### config.mk
export PLATFORM = asap7
export DESIGN_NAME = reader_serializer
export DESIGN_NICKNAME = d
export VERILOG_FILES = /design/src/rtl/reader_serializer.sv
export SDC_FILE = /design/constraint.sdc
export NUM_CORES = 1
export LEC_CHECK = 0
export BUFFER_PORTS_ARGS = -buffer_cell BUFx2_ASAP7_75t_R
export CAP_MARGIN = 20
export CORE_MARGIN = 0.75
export CORE_UTILIZATION = 52
export CORNER = TC
export CTS_BUF_LIST = BUFx4_ASAP7_75t_R
export CTS_CLUSTER_DIAMETER = 20
export DETAILED_ROUTE_END_ITERATION = 12
export PLACE_DENSITY = 0.86
export SLEW_MARGIN = 25
export SYNTH_ARGS = -nofsm -noshare
export SYNTH_HDL_FRONTEND = slang
export SYNTH_SLANG_ARGS = --single-unit
### constraint.sdc
# times in ps, capacitances in fF
create_clock -name CLK -period 200 [get_ports CLK]
set_input_delay 30 -clock CLK [delete_from_list [all_inputs] [get_ports CLK]]
set_output_delay 30 -clock CLK [all_outputs]
set_load 2 [all_outputs]
### src/rtl/reader_serializer.sv
// -----------------------------------------------------------------------------
// reader_serializer
//
// Pops 32-bit words from the Reader FIFO and streams them out little-endian,
// one byte per cycle, with valid held high without gaps for the requested
// byte count. The FIFO pop pulse is exported so the downstream checker can
// step its DMA read address in lock-step with this block.
//
// Ports:
//   CLK                     in   clock, rising edge
//   RESETn                  in   synchronous active-low reset
//   start                   in   one-cycle transfer request, honoured in IDLE only
//   buffer_length   [5:0]   in   transfer length in bytes, latched on start
//   fifo_count      [4:0]   in   Reader FIFO occupancy in words
//   fifo_empty              in   Reader FIFO empty flag
//   fifo_rd_data    [31:0]  in   FIFO data, valid the cycle after fifo_rd_en
//   fifo_rd_en              out  FIFO pop pulse (also the checker's read enable)
//   serialized_output [7:0] out  current byte
//   serialized_output_valid out  byte valid
//   serialize_counter [1:0] out  byte lane of the current byte (0 = bits [7:0])
//   busy                    out  high in every state except IDLE
//   done                    out  one-cycle end-of-transfer pulse
//   underrun                out  sticky: FIFO ran dry at a prefetch slot
// -----------------------------------------------------------------------------
module reader_serializer (
    input  logic        CLK,
    input  logic        RESETn,
    input  logic        start,
    input  logic [5:0]  buffer_length,
    input  logic [4:0]  fifo_count,
    input  logic        fifo_empty,
    input  logic [31:0] fifo_rd_data,
    output logic        fifo_rd_en,
    output logic [7:0]  serialized_output,
    output logic        serialized_output_valid,
    output logic [1:0]  serialize_counter,
    output logic        busy,
    output logic        done,
    output logic        underrun
);

    typedef enum logic [2:0] {
        S_IDLE,
        S_ARM,
        S_LOAD,
        S_SHIFT,
        S_DONE
    } state_t;

    state_t      state_q, state_d;
    logic [5:0]  len_q, len_d;
    logic [4:0]  words_q, words_d;
    logic [31:0] word_q, word_d;
    logic [5:0]  bytes_left_q, bytes_left_d;
    logic [1:0]  lane_q, lane_d;
    logic        underrun_q, underrun_d;
    logic        pop_q;

    // ARM releases only once the whole transfer is already in the FIFO, so
    // the prefetch pops during SHIFT can only fail if the FIFO is drained
    // by someone else.
    logic arm_ready;
    assign arm_ready = (state_q == S_ARM) && (fifo_count >= words_q);

    // Fetch the next word while lane 2 is on the bus; its data arrives during
    // lane 3 and is loaded at the 3 -> 0 wrap.
    logic prefetch_slot;
    assign prefetch_slot = (state_q == S_SHIFT) && (lane_q == 2'd2) &&
                           (bytes_left_q > 6'd2);

    // -------------------------------------------------------------------------
    // State and datapath registers
    // -------------------------------------------------------------------------
    // NOTE: sequential state uses non-blocking assignments so every register
    // samples its pre-edge value, independent of statement order.
    // NOTE: the word register is reset together with the rest; it is a single
    // word, and a clean value keeps the output bus quiet after reset.
    always_ff @(posedge CLK) begin
        if (!RESETn) begin
            state_q      <= S_IDLE;
            len_q        <= '0;
            words_q      <= '0;
            word_q       <= '0;
            bytes_left_q <= '0;
            lane_q       <= '0;
            underrun_q   <= 1'b0;
            pop_q        <= 1'b0;
        end else begin
            state_q      <= state_d;
            len_q        <= len_d;
            words_q      <= words_d;
            word_q       <= word_d;
            bytes_left_q <= bytes_left_d;
            lane_q       <= lane_d;
            underrun_q   <= underrun_d;
            pop_q        <= fifo_rd_en;
        end
    end

    // -------------------------------------------------------------------------
    // Next-state and datapath update
    // -------------------------------------------------------------------------
    // NOTE: every variable gets a hold default before the case so no path
    // leaves one unassigned, which would otherwise infer a latch.
    always_comb begin
        state_d      = state_q;
        len_d        = len_q;
        words_d      = words_q;
        word_d       = word_q;
        bytes_left_d = bytes_left_q;
        lane_d       = lane_q;
        underrun_d   = underrun_q;

        case (state_q)
            S_IDLE: begin
                if (start) begin
                    len_d      = buffer_length;
                    // ceil(len/4) needs the carry out of len+3 (63 -> 16 words)
                    words_d    = 5'(({1'b0, buffer_length} + 7'd3) >> 2);
                    underrun_d = 1'b0;
                    state_d    = (buffer_length == 6'd0) ? S_DONE : S_ARM;
                end
            end

            S_ARM: begin
                if (arm_ready) begin
                    state_d = S_LOAD;
                end
            end

            S_LOAD: begin
                word_d       = fifo_rd_data;
                bytes_left_d = len_q;
                lane_d       = 2'd0;
                state_d      = S_SHIFT;
            end

            S_SHIFT: begin
                bytes_left_d = bytes_left_q - 6'd1;
                lane_d       = lane_q + 2'd1;
                // A pop last cycle means fresh data is on the bus now.
                if (pop_q) begin
                    word_d = fifo_rd_data;
                end
                if (prefetch_slot && fifo_empty) begin
                    underrun_d = 1'b1;
                end
                // Underrun truncates the stream after the current word.
                if ((bytes_left_q == 6'd1) || ((lane_q == 2'd3) && underrun_q)) begin
                    state_d = S_DONE;
                end
            end

            S_DONE: begin
                state_d = S_IDLE;
            end

            default: begin
                state_d = S_IDLE;
            end
        endcase
    end

    // -------------------------------------------------------------------------
    // Outputs
    // -------------------------------------------------------------------------
    always_comb begin
        fifo_rd_en              = 1'b0;
        serialized_output       = 8'd0;
        serialized_output_valid = 1'b0;
        serialize_counter       = 2'd0;
        busy                    = (state_q != S_IDLE);
        done                    = 1'b0;
        underrun                = underrun_q;

        case (state_q)
            S_ARM: begin
                fifo_rd_en = arm_ready;
            end

            S_SHIFT: begin
                fifo_rd_en              = prefetch_slot && !fifo_empty;
                serialized_output       = word_q[{lane_q, 3'b000} +: 8];
                serialized_output_valid = 1'b1;
                serialize_counter       = lane_q;
            end

            S_DONE: begin
                done = 1'b1;
            end

            default: begin
            end
        endcase
    end

endmodule

### asap7_excerpts/config.mk
# Excerpt of asap7/config.mk
# A value set with ?= is a default, which the design's own settings replace.
export DONT_USE_CELLS          = *x1p*_ASAP7* *xp*_ASAP7*
export DONT_USE_CELLS          += SDF* ICG*
export PLACE_DENSITY ?= 0.60
export MIN_ROUTING_LAYER       ?= M2
export MIN_CLK_ROUTING_LAYER   ?= M4
export MAX_ROUTING_LAYER       ?= M7
### asap7_excerpts/tech.lef
# Excerpt of asap7/lef/asap7_tech_1x_201209.lef
LAYER M2
  TYPE ROUTING ;
  DIRECTION HORIZONTAL ;
  WIDTH 0.018 ;
  PITCH 0.045 0.036 ;
END M2
LAYER M3
  TYPE ROUTING ;
  DIRECTION VERTICAL ;
  PITCH 0.036 ;
  WIDTH 0.018 ;
END M3
LAYER M4
  TYPE ROUTING ;
  DIRECTION HORIZONTAL ;
  PITCH 0.048 ;
  WIDTH 0.024 ;
END M4
LAYER M5
  TYPE ROUTING ;
  DIRECTION VERTICAL ;
  PITCH 0.048 ;
  WIDTH 0.024 ;
END M5
LAYER M6
  TYPE ROUTING ;
  DIRECTION HORIZONTAL ;
  PITCH 0.064 ;
  WIDTH 0.032 ;
END M6
LAYER M7
  TYPE ROUTING ;
  DIRECTION VERTICAL ;
  PITCH 0.064 ;
  WIDTH 0.032 ;
  TYPE ROUTING ;
  DIRECTION VERTICAL ;
END M7
# Excerpt of asap7/lef/asap7sc7p5t_28_R_1x_220121a.lef
SITE asap7sc7p5t
  CLASS CORE ;
  SIZE 0.054 BY 0.270 ;
END asap7sc7p5t
### asap7_excerpts/setRC.tcl
# Excerpt of asap7/setRC.tcl
# kohm/um and fF/um, for estimates until the routed wires are extracted.
set_layer_rc -layer M2 -resistance 4.62311E-02 -capacitance 1.84542E-01
set_layer_rc -layer M3 -resistance 3.63251E-02 -capacitance 1.53955E-01
set_layer_rc -layer M4 -resistance 2.03083E-02 -capacitance 1.89434E-01
set_layer_rc -layer M5 -resistance 1.93005E-02 -capacitance 1.71593E-01
set_layer_rc -layer M6 -resistance 1.18619E-02 -capacitance 1.76146E-01
set_layer_rc -layer M7 -resistance 1.25311E-02 -capacitance 1.47030E-01
set_wire_rc -signal -resistance 3.23151E-02 -capacitance 1.73323E-01
set_wire_rc -clock -resistance 5.13971E-02 -capacitance 1.44549E-01
### asap7_excerpts/cells.lib
/* Parts of the Liberty data used for synthesis and timing (excerpt, values as in the source). It
   holds, for a selection of cell families, the type with the most total area after synthesis. Some
   cells of the worst setup path after layout are included. Delay tables are given for some arcs of
   that path, cut to the rows and columns near its slews and loads. Of an arc's conditions, only
   those that set its delay on the path are kept. The other tables are samples, cut to their first
   index points. Units and nominal conditions, the same in each file, are given once. Everything
   else is left out. */
/* asap7/lib/NLDM/asap7sc7p5t_INVBUF_RVT_TT_nldm_220122.lib.gz */
library (asap7sc7p5t_INVBUF_RVT_TT_nldm_211120) {
  delay_model : table_lookup;
  capacitive_load_unit (1,ff);
  leakage_power_unit : "1pW";
  time_unit : "1ps";
  voltage_unit : "1V";
  input_threshold_pct_fall : 50;
  input_threshold_pct_rise : 50;
  nom_temperature : 25;
  nom_voltage : 0.7;
  output_threshold_pct_fall : 50;
  output_threshold_pct_rise : 50;
  slew_lower_threshold_pct_fall : 10;
  slew_lower_threshold_pct_rise : 10;
  slew_upper_threshold_pct_fall : 90;
  slew_upper_threshold_pct_rise : 90;
  operating_conditions (PVT_0P7V_25C) {
    process : 1;
    temperature : 25;
    voltage : 0.7;
  }
  lu_table_template (delay_template_7x7_x1) {
    variable_1 : input_net_transition;
    variable_2 : total_output_net_capacitance;
  }
  cell (BUFx2_ASAP7_75t_R) {
    area : 0.0729;
    leakage_power () {
      value : 136.426;
    }
    pin (Y) {
      direction : output;
      function : "A";
      max_capacitance : 92.16;
      timing () {
        related_pin : "A";
        timing_sense : positive_unate;
        timing_type : combinational;
        cell_fall (delay_template_7x7_x1) {
          index_1 ("5, 10, 20");
          index_2 ("1.44, 2.88");
          values ( \
            "18.469, 21.5177", \
            "20.1543, 23.2247", \
            "23.8343, 26.8191" \
          );
        }
      }
    }
    pin (A) {
      direction : input;
      capacitance : 0.534279;
    }
  }
}
/* asap7/lib/NLDM/asap7sc7p5t_OA_RVT_TT_nldm_211120.lib.gz */
library (asap7sc7p5t_OA_RVT_TT_nldm_211120) {
  lu_table_template (delay_template_7x7_x1) {
    variable_1 : input_net_transition;
    variable_2 : total_output_net_capacitance;
  }
  cell (OA211x2_ASAP7_75t_R) {
    area : 0.11664;
    leakage_power () {
      value : 158.446;
    }
    pin (Y) {
      direction : output;
      function : "(A1 * B * C) + (A2 * B * C)";
      max_capacitance : 92.16;
      timing () {
        related_pin : "B";
        timing_sense : positive_unate;
        timing_type : combinational;
        when : "(A1 * A2 * C)";
        cell_fall (delay_template_7x7_x1) {
          index_1 ("20, 40");
          index_2 ("1.44, 2.88");
          values ( \
            "40.1358, 44.159", \
            "47.7278, 51.6978" \
          );
        }
      }
    }
    pin (A1) {
      direction : input;
      capacitance : 0.488092;
    }
    pin (A2) {
      direction : input;
      capacitance : 0.516908;
    }
    pin (B) {
      direction : input;
      capacitance : 0.393812;
    }
    pin (C) {
      direction : input;
      capacitance : 0.404454;
    }
  }
}
/* asap7/lib/NLDM/asap7sc7p5t_SEQ_RVT_TT_nldm_220123.lib */
library (asap7sc7p5t_SEQ_RVT_TT_nldm_220123) {
  lu_table_template (delay_template_7x7) {
    variable_1 : input_net_transition;
    variable_2 : total_output_net_capacitance;
  }
  power_lut_template (passive_power_template_7x1) {
    variable_1 : input_transition_time;
  }
  cell (DFFHQNx1_ASAP7_75t_R) {
    area : 0.2916;
    leakage_power () {
      value : 229.737;
    }
    pin (QN) {
      direction : output;
      function : "IQN";
      max_capacitance : 46.08;
      timing () {
        related_pin : "CLK";
        timing_sense : non_unate;
        timing_type : rising_edge;
        cell_rise (delay_template_7x7) {
          index_1 ("20, 40, 80");
          index_2 ("0.72, 1.44, 2.88, 5.76");
          values ( \
            "51.8696, 56.7494, 64.6866, 77.9935", \
            "57.2704, 62.1524, 70.0953, 83.3979", \
            "64.7174, 69.5804, 77.5282, 90.8352" \
          );
        }
      }
    }
    pin (CLK) {
      direction : input;
      capacitance : 0.474736;
      internal_power () {
        when : "(!D * !QN)";
        fall_power (passive_power_template_7x1) {
          index_1 ("5, 10");
          values ( \
            "0.573837, 0.570405" \
          );
        }
      }
    }
    pin (D) {
      direction : input;
      capacitance : 0.558822;
    }
    ff (IQN,IQNN) {
      clocked_on : "CLK";
      next_state : "!D";
    }
  }
}
/* asap7/lib/NLDM/asap7sc7p5t_SIMPLE_RVT_TT_nldm_211120.lib.gz */
library (asap7sc7p5t_SIMPLE_RVT_TT_nldm_211120) {
  lu_table_template (delay_template_7x7_x1) {
    variable_1 : input_net_transition;
    variable_2 : total_output_net_capacitance;
  }
  cell (NAND2x1_ASAP7_75t_R) {
    area : 0.08748;
    leakage_power () {
      value : 91.2355;
    }
    pin (Y) {
      direction : output;
      function : "(!A) + (!B)";
      max_capacitance : 46.08;
      timing () {
        related_pin : "A";
        timing_sense : negative_unate;
        timing_type : combinational;
        cell_fall (delay_template_7x7_x1) {
          index_1 ("20, 40, 80");
          index_2 ("1.44, 2.88");
          values ( \
            "13.1409, 17.5877", \
            "16.3091, 21.5071", \
            "20.5129, 27.1652" \
          );
        }
      }
    }
    pin (A) {
      direction : input;
      capacitance : 0.990183;
    }
    pin (B) {
      direction : input;
      capacitance : 0.990331;
    }
  }
}
The excerpt's cells in the synthesized netlist
instances and area
  library cell      count  area of all instances (um^2)
  DFFHQNx1          56     16.330
  OA211x2           59     6.882
  NAND2x1           57     4.986
  BUFx2             17     1.239
  other types (31)  139    13.545
  total             328    42.982

Cell delays on the worst setup path of the routed design
Extracted parasitics: loads include the wires, and delays are computed at the effective capacitance, not at the whole load.

launch
  kind = register -> output
  clock arrival at the launching flip-flop = 61.5 ps

arcs
  library cell  timing arc  edges       input wire delay (ps)  input transition (ps)  fanout  load (fF)  arc delay (ps)
  DFFHQNx1      CLK->QN     rise->rise  0.0                    33.0                   2       2.15       64.1
  BUFx10        A->Y        rise->rise  0.2                    31.2                   32      28.57      35.1
  NAND2x1       A->Y        rise->fall  5.0                    39.0                   1       1.65       16.8
  OA211x2       B->Y        fall->fall  0.3                    20.1                   1       1.61       40.6
  OA21x2        A1->Y       fall->fall  0.3                    16.1                   1       1.45       26.6
  BUFx2         A->Y        fall->fall  0.3                    11.4                   1       2.16       22.1

at the end point
  arrival time = 273.2 ps
  required time = 170.0 ps
  setup slack = -103.2 ps

==> flow_summary.json <==
{
  "cts_buffers": 5,
  "p_total_mw": 1.03,
  "synth_area_um2": 43.0,
  "overflow": 0,
  "drc": 0,
  "worst_ep_arrival_time_ps": 273,
  "grt_pass1_vias": 3519,
  "placedInstanceArea_um2": 52.0,
  "final_area_um2": 62.4,
  "synth_cells": 328,
  "finalCritPeriodShare": 1.52,
  "worstPathRequired_ps": 170,
  "clkTransAtPathRegs_ps": 33,
  "cp-start-kind": "flip-flop",
  "ys.flop_type": "DFFHQNx1",
  "dp_slack_ps": -29.3,
  "cp_max_fo": 32,
  "synth_top_area_share": 0.380,
  "fillerInstances": 325,
  "wl_m2_um": 419,
  "outcome": "finished, violations left",
  "fin_cells": 545,
  "worstMarginPinSlew_ps": 59.8,
  "wl_m3_um": 623,
  "worst_slack_ps": -103,
  "nets": 525,
  "hold_viol_final": 0,
  "yosysMostFrequentCell": "OA211x2",
  "maxCapViolations": 0,
  "wl_per_cell_um": 2.25,
  "first_pass_iters": 4,
  "clockBufferDepth": 2,
  "rows": 33,
  "initial_core_util": 0.532,
  "wl_m4_um": 126,
  "finalSetupViolations": 69,
  "hpwlAfterDp_um": 648,
  "die_h_um": 10.6,
  "leakagePower_nw": 71.2,
  "die_w_um": 10.6,
  "yosysUniqueCellTypes": 35,
  "grtUsageTotal": 0.111,
  "hold_ws_ps": 4.50,
  "synth-seq-cells": 56,
  "cp-end-kind": "primary output",
  "clkLatencyLatePin_ps": 61,
  "core_area_um2": 80.8,
  "power_density_nw_per_um2": 16500,
  "irDropWorstVdd_mv": 4.97,
  "layout-drive-gt1-share": 0.614,
  "path_class": "flip-flop to primary output",
  "port_buffers": 61,
  "cts_tree": "done",
  "regArea_um2": 16.3,
  "synth_top_area_cell": "DFFHQNx1",
  "finalCriticalPeriod_ps": 303,
  "min_from": "buffer_length[2]",
  "fmaxAchievable_mhz": 3300,
  "area_growth_pct": 45.1,
  "finClkSkew_ps": 4.64,
  "drt-vias-per-instance": 7.35,
  "syn-num-nets": 375,
  "drt_iter0_markers": 138,
  "ioPinCount": 62,
  "r2r-start": "state_q[1]",
  "drt-total-wl_um": 1230,
  "rsz0062_at_grt": "yes",
  "rrSetupSlack_ps": -66,
  "grt_pass1_wl_um": 1600,
  "final_max_slew_viol_count": 0,
  "place.gp.congestion": 0.597,
  "num_vias": 4007,
  "ant_nets": 0,
  "root_buffer": "BUFx4",
  "dieArea_um2": 112,
  "yosysSeqAreaShare": 0.380,
  "syn_avg_cell_area_um2": 0.131,
  "cp-startpoint": "lane_q[1]",
  "htreeDepth": 2,
  "dp_cells": 472,
  "finish.utilization": 0.772,
  "hp-class": "primary input to flip-flop",
  "ys_warn_count": 1,
  "grt_max_degree": 38,
  "violations": "setup timing",
  "clock_sinks": 56,
  "synth_area_leaders": "DFFHQNx1 (38%), OA211x2 (16%), NAND2x1 (12%)",
  "diodes": 0,
  "async_reset_ff_frac": 0,
  "slew_headroom": 0.813,
  "tns_ps": -3929,
  "multi_input_area_um2": 24.1,
  "synth_common_cells": "OA211x2 (59), NAND2x1 (57), DFFHQNx1 (56)"
}
-- metal layers --
layer / global-route usage / vias up / share of wire
M7: 0 / - / 0
M6: 0 / 2 / 0.0024
M5: 0.0355 / 2 / 0.043
M4: 0.0222 / 65 / 0.10
M3: 0.229 / 344 / 0.51
M2: 0.252 / 2136 / 0.34
M1: - / 1458 / -
-- state kept, by name, summed over array words and instances, names as in the netlist --
name and flops:
bytes_left_q 6, lane_q 2, len_q 6, pop_q 1, state_q 3, underrun 1, word_q 32, words_q 5
-- cell type report --
cell class                 count  share of cell area
clock inverter                 3             0.00771
timing repair buffer         168               0.281
tap                           66              0.0309
clock buffer                   5             0.00818
inverter                      30              0.0227
sequential                    56               0.262
multi-input combinational    217               0.387
-- path summary, 6_finish.rpt --
| path | to | depth (start not counted) |
|---|---|---|
| max | serialized_output[6] | 5 |
| min | len_q[2] | 2 |
| max reg2reg | word_q[2] | 6 |
| min reg2reg | words_q[0] | 2 |
-- cells in the final DEF, fill, tap and decap left out, drive strengths merged, types with 9 or more instances in the layout --
master and instances:
AND2 9, AND3 10, BUF 173, DFFHQN 56, INV 32, NAND2 57
NOR2 9, OA21 18, OA211 59
-- cells by family after synthesis --
group           after synthesis  synth area share
compound gates              104             0.288
simple gates                109             0.234
flops                        56             0.380
buf+inv                      56            0.0875
xor+xnor                      3            0.0112
-- power by group --
group          total (mW)  switching [mW]  internal (mW)
Sequential          0.437          0.0361          0.401
Combinational       0.424           0.177          0.247
Clock               0.169           0.115         0.0541
-- worst max-delay path: stages (launching register included) --
cell	delay [ps]
DFFHQNx1	64
BUFx10	35
NAND2x1	17
OA211x2	41
OA21x2	27
BUFx2	22
-- repair_timing --
action / CTS / global route
resized for setup: 42 / 42
endpoints found under the setup margin: 68 / 70
gates cloned: 3 / 8
pin swaps: 18 / 11
hold buffers: 33 / 0
setup buffers: 14 / 11
endpoints found under the hold margin: 36 / 0
Note: power is estimated with default switching activity, not from simulation.
